### config.mk
export PLATFORM = asap7
export DESIGN_NAME = seven_seg_scan_driver
export DESIGN_NICKNAME = d
export VERILOG_FILES = /design/src/rtl/seven_seg_pkg.sv /design/src/rtl/seven_seg_scan_driver_tick_divider.sv /design/src/rtl/seven_seg_scan_driver.sv
export SDC_FILE = /design/constraint.sdc
export NUM_CORES = 1
export LEC_CHECK = 0
export ABC_CLOCK_PERIOD_IN_PS = 829
export BUFFER_PORTS_ARGS = -buffer_cell BUFx4_ASAP7_75t_R
export CORE_ASPECT_RATIO = 1.75
export CORE_UTILIZATION = 45
export CORNER = WC
export CTS_CLUSTER_SIZE = 10
export DETAILED_ROUTE_END_ITERATION = 16
export GPL_TIMING_DRIVEN = 0
export HOLD_SLACK_MARGIN = 15.0
export MAX_ROUTING_LAYER = M5
export PLACE_DENSITY_LB_ADDON = 0.12
export SYNTH_ARGS = -nofsm -noshare
export SYNTH_HDL_FRONTEND = slang
export SYNTH_SLANG_ARGS = --single-unit
### constraint.sdc
# times in ps, capacitances in fF
create_clock -name clk -period 829 [get_ports clk]
set_clock_uncertainty 20 [all_clocks]
set_input_delay 82.9 -clock clk [delete_from_list [all_inputs] [get_ports clk]]
set_output_delay 82.9 -clock clk [all_outputs]
set_load 2 [all_outputs]
### src/rtl/seven_seg_pkg.sv
// Shared types, segment constants and BCD decode for the 4-digit 7-segment scan driver.
package seven_seg_pkg;

  localparam logic [6:0] SEG_DASH = 7'h40;
  localparam logic [6:0] SEG_OFF  = 7'h00;

  typedef enum logic [1:0] {
    IDLE,
    BLANK,
    DRIVE
  } scan_state_t;

  typedef logic [1:0] digit_idx_t;

  // Active-high {g,f,e,d,c,b,a}; non-decimal codes render as a dash.
  function automatic logic [6:0] decode_digit(input logic [3:0] bcd);
    logic [6:0] pat;
    case (bcd)
      4'd0:    pat = 7'h3F;
      4'd1:    pat = 7'h06;
      4'd2:    pat = 7'h5B;
      4'd3:    pat = 7'h4F;
      4'd4:    pat = 7'h66;
      4'd5:    pat = 7'h6D;
      4'd6:    pat = 7'h7D;
      4'd7:    pat = 7'h07;
      4'd8:    pat = 7'h7F;
      4'd9:    pat = 7'h6F;
      default: pat = SEG_DASH;
    endcase
    return pat;
  endfunction

endpackage

### src/rtl/seven_seg_scan_driver_tick_divider.sv
// Free-running modulo-N counter with synchronous clear and a terminal-count pulse.
module tick_divider #(
  parameter int N = 10,
  localparam int W = (N > 1) ? $clog2(N) : 1
) (
  input  logic         clk,
  input  logic         rst,
  input  logic         clr,
  input  logic         run,
  output logic [W-1:0] cnt,
  output logic         tick
);

  assign tick = run && (cnt == W'(N - 1));

  always_ff @(posedge clk) begin
    if (rst || clr) begin
      cnt <= '0;
    end else if (run) begin
      cnt <= tick ? '0 : cnt + 1'b1;
    end
  end

endmodule

### src/rtl/seven_seg_scan_driver.sv
// Multiplexed 4-digit 7-segment driver: per-frame snapshot, guard interval,
// leading-zero blanking and whole-display flashing. Outputs are registered.
module seven_seg_scan_driver
  import seven_seg_pkg::*;
#(
  parameter int CLK_FREQ   = 50_000_000,
  parameter int SCAN_HZ    = 250,
  parameter int GUARD_CYC  = 16,
  parameter int BLINK_HZ   = 2,
  parameter int ACTIVE_LOW = 1
) (
  input  logic       clk,
  input  logic       rst,
  input  logic       en,
  input  logic [3:0] digit3,
  input  logic [3:0] digit2,
  input  logic [3:0] digit1,
  input  logic [3:0] digit0,
  input  logic [3:0] dp_mask,
  input  logic       blank_lead,
  input  logic       flash,
  output logic [6:0] seg,
  output logic       dp,
  output logic [3:0] an,
  output logic       frame_tick
);

  localparam int   DIGIT_CYC = CLK_FREQ / (SCAN_HZ * 4);
  localparam int   HALF_CYC  = CLK_FREQ / (2 * BLINK_HZ);
  localparam int   SLOT_W    = (DIGIT_CYC > 1) ? $clog2(DIGIT_CYC) : 1;
  localparam int   BLINK_W   = (HALF_CYC > 1) ? $clog2(HALF_CYC) : 1;
  localparam logic INV       = (ACTIVE_LOW != 0);

  generate
    if (!(DIGIT_CYC > GUARD_CYC && GUARD_CYC >= 1)) begin : g_bad_params
      $error("seven_seg_scan_driver: need DIGIT_CYC > GUARD_CYC >= 1");
    end
  endgenerate

  scan_state_t      state, state_next;
  digit_idx_t       idx, idx_next;
  logic [3:0][3:0]  snap_dig, nxt_dig;
  logic [3:0]       snap_mask, nxt_mask;
  logic             snap_blank, nxt_blank;
  logic             load;

  logic [SLOT_W-1:0]  slot_cnt;
  logic               slot_tick;
  logic [BLINK_W-1:0] blink_cnt_unused;
  logic               blink_tick;
  logic               blink_on;

  logic [6:0] seg_next;
  logic       dp_next;
  logic [3:0] an_next;
  logic       blanked;
  logic       lit;

  // Slot timer restarts with every new frame out of IDLE; it wraps exactly at the slot end.
  tick_divider #(.N(DIGIT_CYC)) u_slot (
    .clk  (clk),
    .rst  (rst),
    .clr  ((state == IDLE) || !en),
    .run  (1'b1),
    .cnt  (slot_cnt),
    .tick (slot_tick)
  );

  tick_divider #(.N(HALF_CYC)) u_blink (
    .clk  (clk),
    .rst  (rst),
    .clr  (!flash || !en),
    .run  (1'b1),
    .cnt  (blink_cnt_unused),
    .tick (blink_tick)
  );

  always_ff @(posedge clk) begin
    if (rst || !flash || !en) begin
      blink_on <= 1'b0;
    end else if (blink_tick) begin
      blink_on <= !blink_on;
    end
  end

  always_comb begin
    state_next = state;
    idx_next   = idx;
    load       = 1'b0;
    if (rst || !en) begin
      state_next = IDLE;
      idx_next   = '0;
    end else begin
      case (state)
        IDLE: begin
          state_next = BLANK;
          idx_next   = '0;
          load       = 1'b1;
        end
        BLANK: begin
          if (slot_cnt == SLOT_W'(GUARD_CYC - 1)) state_next = DRIVE;
        end
        DRIVE: begin
          if (slot_tick) begin
            state_next = BLANK;
            idx_next   = idx + 2'd1;
            load       = (idx == 2'd3);
          end
        end
        default: begin
          state_next = IDLE;
          idx_next   = '0;
        end
      endcase
    end
  end

  assign nxt_dig   = load ? {digit3, digit2, digit1, digit0} : snap_dig;
  assign nxt_mask  = load ? dp_mask : snap_mask;
  assign nxt_blank = load ? blank_lead : snap_blank;

  // Outputs are derived from next-state values so the registered pins line up with the state.
  always_comb begin
    seg_next = SEG_OFF;
    dp_next  = 1'b0;
    an_next  = 4'b0000;
    blanked  = nxt_blank &&
               (((idx_next == 2'd3) && (nxt_dig[3] == 4'd0)) ||
                ((idx_next == 2'd2) && (nxt_dig[3] == 4'd0) && (nxt_dig[2] == 4'd0)));
    lit      = 1'b0;
    if (state_next != IDLE) begin
      seg_next = decode_digit(nxt_dig[idx_next]);
      dp_next  = nxt_mask[idx_next];
      lit      = (state_next == DRIVE) && !blanked && !(flash && !blink_on);
      if (lit) an_next = 4'b0001 << idx_next;
    end
  end

  always_ff @(posedge clk) begin
    if (rst) begin
      state      <= IDLE;
      idx        <= '0;
      snap_dig   <= '0;
      snap_mask  <= '0;
      snap_blank <= 1'b0;
      seg        <= SEG_OFF ^ {7{INV}};
      dp         <= INV;
      an         <= {4{INV}};
      frame_tick <= 1'b0;
    end else begin
      state      <= state_next;
      idx        <= idx_next;
      snap_dig   <= nxt_dig;
      snap_mask  <= nxt_mask;
      snap_blank <= nxt_blank;
      seg        <= seg_next ^ {7{INV}};
      dp         <= dp_next ^ INV;
      an         <= an_next ^ {4{INV}};
      frame_tick <= load;
    end
  end

endmodule

==> flow_metrics.env, run 1 <==
export IMPL_status="completed"
export IMPL_peakVddDrop_mv=0.973
export IMPL_nFillCells=634
export IMPL_powerDensity_nw_per_um2=2840
export IMPL_post_drt_wl_per_cell_um=1.51
export IMPL_vias=3430
export IMPL_synth_top_area_share_pct=43.5
export IMPL_drc=0
export IMPL_path_max_fanout=10
export IMPL_ctsHoldBuffers=2
export IMPL_drtPass1Iterations=3
export IMPL_yosysTopAreaCell="DFFHQNx1"
export IMPL_cp_arrival_ps=808
export IMPL_drive_above_1_share_pct=30.6
export IMPL_dr_wl_m3_um=461
export IMPL_min_path_type="in -> reg"
export IMPL_ys_ff_latch=79
export IMPL_syn_avg_cell_area_um2=0.128
export IMPL_synth_area_top_cells="DFFHQNx1 43%, NAND2x1 8.1%, AND3x1 6.3%"
export IMPL_synthAdderAreaFrac_pct=0
export IMPL_crit_required_ps=880
export IMPL_final_nets=490
export IMPL_htree_levels=3
export IMPL_via_per_inst=5.98
export IMPL_tns_ps=0
export IMPL_r2r_cells=13
export IMPL_overflow=0
export IMPL_core_um2=114
export IMPL_die_h_um=16.4
export IMPL_fmax_mhz=1320
export IMPL_final_cells=574
export IMPL_cts_buffers=9
export IMPL_syn_to_final_growth_pct=17.0
export IMPL_grt_max_degree=14
export IMPL_finalMaxSlewViolations=0
export IMPL_synth_comb_area_leader="simple AND/OR/NAND/NOR gates"
export IMPL_finalWeightedCongestion=0.533
export IMPL_synthCells=415
export IMPL_min_period_over_period_pct=91.4
export IMPL_synth_warning_count=1
export IMPL_synth_simple_gate_area_share_pct=35.1
export IMPL_hold_depth=3
export IMPL_cts_tree="done"
export IMPL_clk_pin_slew_ps=39
export IMPL_setup_violations=0
export IMPL_clk_path_buf_depth=2
export IMPL_start_kind="register"
export IMPL_r2r_setup_slack_ps=71
export IMPL_wl_m2_um=330
export IMPL_fp_dieArea_um2=167
export IMPL_p_leak_nw=766
export IMPL_pin_count=38
export IMPL_row_count=52
export IMPL_post_cts_setup_buffers=0
export IMPL_post_route_min_period_ps=758
export IMPL_dr_first_iter_drc_count=43
export IMPL_grt_pass1_vias=3411
export IMPL_n_antenna_cell=0
export IMPL_grt_use_total_pct=8.90
export IMPL_grt_pass1_wl_um=1460
export IMPL_ant_nets=0
export IMPL_yosysSeqAreaShare_pct=43.5
export IMPL_root_buffer="BUFx4"
export IMPL_m4_wirelength_um=41
export IMPL_clk_latency_ps=93
export IMPL_finalHoldViolations=0
export IMPL_yosys_area_share_xor_xnor_pct=1.82
export IMPL_cts_resized=0
export IMPL_worstSetupEndpointType="register"
export IMPL_worst_pin_slew_ps=105
export IMPL_post_dp_hpwl_um=684
export IMPL_port_buffers=36
export IMPL_place_inst=555
export IMPL_critical_path_class="reg -> reg"
export IMPL_finalPower_mw=0.176
export IMPL_rsz0062_at_grt="no"
export IMPL_wl_um=869
export IMPL_initial_core_util_pct=46.3
export IMPL_syn_nets=440
export IMPL_synth_compound_area_share_pct=13.2
export IMPL_netlist_area_um2=53.0
export IMPL_clock_sinks=79
export IMPL_hold_ws_ps=22.3
export IMPL_maxSlewHeadroom_pct=67.2
export IMPL_die_w_um=10.2
export IMPL_maxCapViolations=0
export IMPL_synth_distinct_cells=31
[final cells by class]
| class | count | area, µm² | area share (%) |
|---|---|---|---|
| well taps | 104 | 3.03 | 4.89 |
| flip-flops and latches | 79 | 23.0 | 37.2 |
| multi-input cells | 272 | 26.6 | 42.8 |
| clock buffers | 14 | 1.91 | 3.08 |
| repair buffers | 39 | 3.89 | 6.28 |
| inverters | 46 | 2.04 | 3.29 |
| plain buffers | 18 | 1.36 | 2.19 |
| clock inverters | 2 | 0.190 | 0.306 |
[synthesized netlist by cell type]
library cell,n
DFFHQNx1,79
NAND2x1,49
INVx1,44
AND3x1,38
OR3x1,36
NOR2x1,23
OA21x2,20
AO21x1,18
AND2x2,16
BUFx2,15
OR2x2,15
AND4x1,9
OAI21x1,9
OR4x1,6
OA211x2,5
NOR3x1,4
OR5x1,4
XOR2x2,4
BUFx3,3
AOI211x1,2
AOI21x1,2
AOI221x1,2
INVx2,2
OA22x2,2
XNOR2x2,2
AND2x4,1
AND3x2,1
AND4x2,1
AND5x1,1
AO211x2,1
OA31x2,1
[registers in the layout, summed over array words and instances (netlist names)]
name,count
u_slot.cnt,16
state,2
frame_tick,1
dp,1
seg,7
idx,2
snap_dig,16
an,4
u_blink.cnt,24
snap_mask,4
blink_on,1
snap_blank,1
[cells by family (layout without fill, tap and decap cells)]
kind of cell	after synthesis	count (layout)
AND/OR/NAND/NOR	204	204
flip-flops	79	79
buffers and inverters	64	119
AO/OA/AOI/OAI	62	62
XOR/XNOR	6	6
[stage by stage]
| stage | util, % | instance area [µm²] | setup WS (ps) |
|---|---|---|---|
| global placement | 52.1 | 59.7 | 81.0 |
| floorplan | - | 53.0 | 127 |
| global route | 54.2 | 62.0 | 37.0 |
| CTS | 54.1 | 61.9 | 71.0 |
| finish | 54.2 | 62.0 | 71.4 |
| detailed placement | 52.1 | 59.7 | 78.9 |
[critical path: stages, from the launching register on]
cell      delay [ps]
DFFHQNx1         103
AND4x1            55
AND4x1            74
AOI211x1          36
AO21x1            48
NAND2x1           55
INVx1             37
BUFx2             57
AO21x1            42
OA22x2            38
BUFx2             44
AOI221x1          42
XNOR2x2           64
NAND2x1           17
[metal layers]
layer,global-route usage [%],vias up,part of all wire (%)
M3,14.9,102,53
M5,2.50,0,4.1
M4,2.33,31,4.7
M2,13.4,1810,38
M7,-,-,0
M6,-,0,0
M1,-,1487,-
[power by group]
part           switching, mW  internal, mW  total, mW
combinational        0.00858       0.00957     0.0187
sequential          0.000731        0.0908     0.0918
clock                 0.0306        0.0349     0.0655
[placed cells by master (no fill, tap or decap), types with 3 or more instances in the layout]
cell type / count
AND2x2: 16
OR4x1: 6
AND3x1: 38
BUFx4: 45
OR3x1: 36
AO21x1: 18
INVx1: 44
NOR2x1: 23
BUFx2: 18
OA211x2: 5
AND4x1: 9
NAND2x1: 49
XOR2x2: 4
NOR3x1: 4
DFFHQNx1: 79
BUFx3: 3
OA21x2: 20
BUFx4f: 3
OR2x2: 15
OR5x1: 4
OAI21x1: 9
[path summary, 6_finish.rpt]
| check | from | endpoint |
|---|---|---|
| worst max-delay path | u_slot.cnt[4]$_SDFF_PP0_ | seg[0]$_SDFF_PP1_ |
| worst min-delay path | rst | snap_mask[1]$_SDFF_PP0_ |
| worst max register to register | u_slot.cnt[4]$_SDFF_PP0_ | seg[0]$_SDFF_PP1_ |
| worst min register to register | u_blink.cnt[13]$_SDFF_PP0_ | u_blink.cnt[13]$_SDFF_PP0_ |
Power figures use the tool's default switching activity.
==> run 2, diff against run 1 <==
--- a/config.mk
+++ b/config.mk
@@ -5,6 +5,7 @@
 export SDC_FILE = /design/constraint.sdc
 export NUM_CORES = 1
 export LEC_CHECK = 0
+export ABC_AREA = 1
 export ABC_CLOCK_PERIOD_IN_PS = 829
 export BUFFER_PORTS_ARGS = -buffer_cell BUFx4_ASAP7_75t_R
 export CORE_ASPECT_RATIO = 1.75
==> flow_metrics.env, run 2 <==
export IMPL_fmax_mhz=1500
export IMPL_grt_pass1_wl_um=1890
export IMPL_synth_top_area_share_pct=35.6
export IMPL_ant_nets=0
export IMPL_worstSetupEndpointType="register"
export IMPL_netlist_area_um2=64.7
export IMPL_setup_violations=0
export IMPL_reg_top3="u_blink.cnt x24, snap_dig x16, u_slot.cnt x16"
export IMPL_power_share_switching_pct=25.5
export IMPL_async_flop_share_pct=0
export IMPL_grt_pass1_vias=4229
export IMPL_final_cell_mix="93 x INVx1, 79 x DFFHQNx1, 64 x NOR2x1, 64 x NAND2x1, 46 x BUFx4"
export IMPL_final_nets=616
export IMPL_dr_first_iter_drc_count=37
export IMPL_wl_m2_um=379
export IMPL_seq_area_um2=23.0
export IMPL_largest_register_ffs=24
export IMPL_dr_wl_m3_um=679
export IMPL_postPlaceCellArea_um2=71.9
export IMPL_cp_arrival_ps=721
export IMPL_rsz0062_at_grt="no"
export IMPL_pin_count=38
export IMPL_die_w_um=11.1
export IMPL_timing_rr_end="seg[0]$_SDFF_PP1_"
export IMPL_clk_path_buf_depth=2
export IMPL_worst_pin_slew_ps=130
export IMPL_synthAdderAreaFrac_pct=0
export IMPL_crit_required_ps=881
export IMPL_nFillCells=784
export IMPL_synthCells=542
export IMPL_vias=4169
export IMPL_initial_core_util_pct=45.8
export IMPL_hold_depth=3
export IMPL_peakVddDrop_mv=0.793
export IMPL_synthTopCellsByCount="93 x INVx1, 79 x DFFHQNx1, 64 x NAND2x1, 64 x NOR2x1, 39 x AOI21x1"
export IMPL_via_per_inst=5.86
export IMPL_finalHoldViolations=0
export IMPL_synth_comb_area_leader="simple AND/OR/NAND/NOR gates"
export IMPL_min_period_over_period_pct=80.7
export IMPL_hp_start="flash"
export IMPL_pwr_share_comb_pct=12.8
export IMPL_start_kind="register"
export IMPL_maxSlewHeadroom_pct=59.4
export IMPL_yosys_area_share_xor_xnor_pct=0.496
export IMPL_cts_tree="done"
export IMPL_drtPass1Iterations=5
export IMPL_synthMostInstantiatedCell="INVx1"
export IMPL_path_max_fanout=10
export IMPL_holdPathEnd="blink_on$_SDFFE_PP0P_"
export IMPL_cts_buffers=9
export IMPL_synth_area_top_cells="DFFHQNx1 36%, NAND2x1 8.7%, NOR2x1 8.7%"
export IMPL_yosysSeqAreaShare_pct=35.6
export IMPL_post_cts_setup_buffers=0
export IMPL_root_buffer="BUFx4"
export IMPL_post_dp_hpwl_um=933
export IMPL_ys_ff_latch=79
export IMPL_drc=0
export IMPL_clk_pin_slew_ps=38
export IMPL_m4_wirelength_um=46
export IMPL_cts_resized=0
export IMPL_r2r_start="u_slot.cnt[7]$_SDFF_PP0_"
export IMPL_internal_power_mw=0.128
export IMPL_synthFlopType="DFFHQNx1"
export IMPL_overflow=0
export IMPL_p_leak_nw=870
export IMPL_design_area_um2=73.7
export IMPL_core_um2=141
export IMPL_tns_ps=0
export IMPL_grt_max_degree=14
export IMPL_wl_um=1140
export IMPL_clock_sinks=79
export IMPL_critical_path_class="reg -> reg"
export IMPL_drive_above_1_share_pct=22.7
export IMPL_row_count=58
export IMPL_post_route_min_period_ps=669
export IMPL_maxCapViolations=0
export IMPL_clock_power_share_pct=34.4
export IMPL_powerDensity_nw_per_um2=2350
export IMPL_synth_warning_count=1
export IMPL_status="completed"
export IMPL_post_drt_wl_per_cell_um=1.60
export IMPL_r2r_setup_slack_ps=160
export IMPL_synth_distinct_cells=30
export IMPL_finalMaxSlewViolations=0
export IMPL_regMostFlops="u_blink.cnt"
export IMPL_synth_compound_area_share_pct=18.5
export IMPL_yosysTopAreaCell="DFFHQNx1"
export IMPL_p_switching_mw=0.0443
export IMPL_htree_levels=3
export IMPL_multi_input_area_um2=35.8
export IMPL_final_common_cell="INVx1"
export IMPL_n_antenna_cell=0
export IMPL_die_h_um=17.9
export IMPL_port_buffers=37
export IMPL_p_seq_share_pct=52.9
export IMPL_clk_latency_ps=94
export IMPL_grt_use_total_pct=9.65
export IMPL_finalWeightedCongestion=0.619
export IMPL_syn_to_final_growth_pct=14.0
export IMPL_syn_avg_cell_area_um2=0.119
export IMPL_syn_nets=567
export IMPL_r2r_cells=17
export IMPL_min_path_type="in -> reg"
export IMPL_fp_dieArea_um2=198
export IMPL_synth_simple_gate_area_share_pct=36.4
run 2: cell type report:
type	count	share of cell area, %
clock inverter	4	0.435
sequential	79	31.2
multi-input combinational	351	48.6
timing repair buffer	38	5.22
buffer	14	1.94
clock buffer	11	2.00
inverter	98	5.97
tap	116	4.59
run 2: how the worst max path moves through the flow:
| stage | end | slack, ps | depth (start not counted) | from |
|---|---|---|---|---|
| finish | seg[0]$_SDFF_PP1_ | 160 | 17 | u_slot.cnt[7]$_SDFF_PP0_ |
| global route | seg[0]$_SDFF_PP1_ | 127 | 17 | u_slot.cnt[7]$_SDFF_PP0_ |
| CTS | seg[0]$_SDFF_PP1_ | 162 | 17 | u_slot.cnt[7]$_SDFF_PP0_ |
| detailed placement | seg[2]$_SDFF_PP1_ | 162 | 16 | rst |
| global placement | seg[2]$_SDFF_PP1_ | 160 | 16 | rst |
| floorplan | seg[0]$_SDFF_PP1_ | 221 | 17 | u_slot.cnt[7]$_SDFF_PP0_ |
run 2: kinds of logic after synthesis:
| kind of cell | Yosys count |
|---|---|
| simple gates | 240 |
| buf+inv | 112 |
| xor+xnor | 2 |
| compound gates | 109 |
| flops | 79 |
run 2: stage by stage:
step	instances	setup slack [ps]	power, mW	util [%]	hold WS, ps
final	711	160	0.173	52.2	22.9
after global routing	711	127	0.178	52.2	17.4
after CTS	711	162	0.175	52.2	19.4
after detailed placement	695	162	0.118	50.9	61.9
after global placement	695	160	0.117	50.9	59.5
after floorplan	542	221	0.112	-	57.1
run 2: power by group through the flow:
stage	logic, mW	registers, mW	clock network, mW
floorplan	0.0163	0.0953	0
global placement	0.0220	0.0953	0
detailed placement	0.0222	0.0953	0
CTS	0.0223	0.0917	0.0608
global route	0.0232	0.0917	0.0635
finish	0.0221	0.0917	0.0596
run 2: per-layer routing:
metal  up-vias  share of wire (%)  global-route usage (%)
M7           -                  0                       -
M6           0                  0                       -
M5           0                2.6                    2.34
M4          31                4.0                    1.87
M3         104                 60                    18.4
M2        2229                 33                    12.7
M1        1805                  -                       -
run 2: critical path: stages, from the launching register on:
cell and delay, ps:
DFFHQNx1 114, INVx1 29, NOR2x1 24, NAND2x1 25, NOR2x1 26, NAND3x1 39
OAI21x1 22, BUFx3 54, BUFx6f 47, AOI21x1 32, INVx1 23, AOI21x1 21
NOR2x1 28, NAND2x1 40, OAI21x1 39, INVx1 25, NAND2x1 17, NAND2x1 19
run 2: repair_timing:
| action | in CTS | in global routing |
|---|---|---|
| hold buffers | 1 | 0 |
| setup endpoints to repair | 0 | 0 |
| hold endpoints to repair | 2 | 0 |
==> run 3, diff against run 2 <==
--- a/config.mk
+++ b/config.mk
@@ -6,7 +6,7 @@
 export NUM_CORES = 1
 export LEC_CHECK = 0
 export ABC_AREA = 1
-export ABC_CLOCK_PERIOD_IN_PS = 829
+export ABC_CLOCK_PERIOD_IN_PS = 680
 export BUFFER_PORTS_ARGS = -buffer_cell BUFx4_ASAP7_75t_R
 export CORE_ASPECT_RATIO = 1.75
 export CORE_UTILIZATION = 45
==> constraint.sdc (replaced) <==
# times in ps, capacitances in fF
create_clock -name clk -period 680 [get_ports clk]
set_clock_uncertainty 20 [all_clocks]
set_input_delay 68 -clock clk [delete_from_list [all_inputs] [get_ports clk]]
set_output_delay 68 -clock clk [all_outputs]
set_load 2 [all_outputs]
==> flow_metrics.env, run 3 (synthesis gave the netlist of run 2 again) <==
export IMPL_status="completed"
export IMPL_row_count=58
export IMPL_wl_m2_um=380
export IMPL_fp_dieArea_um2=198
export IMPL_dr_wl_m3_um=687
export IMPL_finalMaxSlewViolations=0
export IMPL_die_h_um=17.9
export IMPL_grt_use_total_pct=9.66
export IMPL_m4_wirelength_um=48
export IMPL_clk_path_buf_depth=2
export IMPL_min_period_over_period_pct=95.6
export IMPL_initial_core_util_pct=45.8
export IMPL_start_kind="register"
export IMPL_dr_first_iter_drc_count=52
export IMPL_hold_ws_ps=21.5
export IMPL_worstPathCellList="INVx1 -> NOR2x1 -> NAND2x1 -> NOR2x1 -> NAND3x1 -> OAI21x1 -> BUFx4f -> OAI21x1 -> BUFx3 -> AOI21x1 -> NOR2x1 -> NAND2x1 -> OAI21x1 -> BUFx2 -> AOI21x1 -> NAND2x1"
export IMPL_n_antenna_cell=0
export IMPL_min_path_type="in -> reg"
export IMPL_p_leak_nw=899
export IMPL_regMostFlops="u_blink.cnt"
export IMPL_via_per_inst=5.77
export IMPL_path_max_fanout=10
export IMPL_ant_nets=0
export IMPL_internal_power_mw=0.157
export IMPL_finalHoldViolations=0
export IMPL_pin_count=38
export IMPL_vias=4179
export IMPL_htree_levels=3
export IMPL_maxSlewHeadroom_pct=65.1
export IMPL_powerDensity_nw_per_um2=2830
export IMPL_post_route_min_period_ps=650
export IMPL_cp_arrival_ps=702
export IMPL_cts_buffers=9
export IMPL_cpPeakStageDelay_ps=108
export IMPL_cts_tree="done"
export IMPL_clock_power_share_pct=34.3
export IMPL_wl_um=1150
export IMPL_pwr_share_comb_pct=13.1
export IMPL_maxCapViolations=0
export IMPL_clk_pin_slew_ps=40
export IMPL_post_drt_wl_per_cell_um=1.59
export IMPL_port_buffers=37
export IMPL_largest_register_ffs=24
export IMPL_worst_pin_slew_ps=112
export IMPL_final_nets=629
export IMPL_worstSetupEndpointType="register"
export IMPL_grt_max_degree=14
export IMPL_p_seq_share_pct=52.7
export IMPL_clock_sinks=79
export IMPL_clk_latency_ps=94
export IMPL_grt_pass1_wl_um=1900
export IMPL_power_share_switching_pct=25.6
export IMPL_final_common_cell="INVx1"
export IMPL_root_buffer="BUFx4"
export IMPL_worst_path_buf_inv=4
export IMPL_p_switching_mw=0.0543
export IMPL_core_um2=141
export IMPL_crit_required_ps=732
export IMPL_setup_slack_ps=29.8
export IMPL_fmax_mhz=1540
export IMPL_post_dp_hpwl_um=933
export IMPL_die_w_um=11.1
export IMPL_reg_top3="u_blink.cnt x24, snap_dig x16, u_slot.cnt x16"
export IMPL_syn_to_final_growth_pct=15.9
export IMPL_drc=0
export IMPL_drtPass1Iterations=5
export IMPL_setup_violations=0
export IMPL_drive_above_1_share_pct=24.8
export IMPL_peakVddDrop_mv=0.967
export IMPL_crit_family="simple AND/OR/NAND/NOR gates"
export IMPL_pre_cts_ws_ps=18.4
export IMPL_cpMaxStageDelayCell="DFFHQNx1"
export IMPL_grt_pass1_vias=4243
export IMPL_final_cell_mix="93 x INVx1, 79 x DFFHQNx1, 64 x NAND2x1, 61 x NOR2x1, 46 x BUFx4"
export IMPL_overflow=0
export IMPL_critical_path_class="reg -> reg"
export IMPL_finalWeightedCongestion=0.619
==> run 3: final cells by class <==
type	count	area (µm²)
Inverter	98	4.40
Fill cell	781	66.3
Clock buffer	11	1.47
Clock inverter	4	0.321
Multi-Input combinational cell	351	36.0
Buffer	14	1.46
Timing Repair Buffer	51	4.90
Tap cell	116	3.38
Sequential cell	79	23.0
==> run 3: what timing repair did <==
| item | in CTS | in global routing |
|---|---|---|
| setup buffers | 0 | 10 |
| hold buffers | 4 | 0 |
| resized for setup | 0 | 4 |
| endpoints found under the hold margin | 12 | 0 |
| endpoints found under the setup margin | 0 | 10 |
==> run 3: power groups by stage <==
| stage | clock network (mW) | logic (mW) | registers (mW) |
|---|---|---|---|
| after global routing | 0.0774 | 0.0291 | 0.112 |
| final | 0.0727 | 0.0278 | 0.112 |
| after floorplan | 0 | 0.0197 | 0.116 |
| after global placement | 0 | 0.0267 | 0.116 |
| after detailed placement | 0 | 0.0269 | 0.116 |
| after CTS | 0.0741 | 0.0273 | 0.112 |
==> run 3: worst paths after layout <==
kind | from | endpoint | slack (ps) | depth (start not counted)
max | u_slot.cnt[7]$_SDFF_PP0_ | seg[0]$_SDFF_PP1_ | 30 | 16
min | rst | snap_mask[3]$_SDFF_PP0_ | 22 | 4
max reg2reg | u_slot.cnt[7]$_SDFF_PP0_ | seg[0]$_SDFF_PP1_ | 30 | 16
min reg2reg | u_blink.cnt[12]$_SDFF_PP0_ | u_blink.cnt[12]$_SDFF_PP0_ | 61 | 1
==> run 3: metrics by stage <==
stage | setup TNS [ps] | area, µm² | power [mW] | instances | utilization, %
floorplan | 0 | 64.7 | 0.136 | 542 | -
global placement | 0 | 71.9 | 0.143 | 695 | 50.9
detailed placement | 0 | 71.9 | 0.143 | 695 | 50.9
CTS | 0 | 73.9 | 0.213 | 714 | 52.4
global route | -1.72 | 75.0 | 0.218 | 724 | 53.1
finish | 0 | 75.0 | 0.212 | 724 | 53.1
==> run 3: tightest hold or removal path, stage by stage <==
cell	delay (ps)
BUFx2	19
BUFx4	34
INVx4	12
AND2x2	29
==> run 3: per-layer routing <==
layer  up-vias  global-route usage (%)  part of all wire [%]
M5           0                    2.34                   2.7
M7           -                       -                     0
M2        2222                    12.6                    33
M4          32                    1.93                   4.2
M6           0                       -                     0
M3          94                    18.4                    60
M1        1831                       -                     -
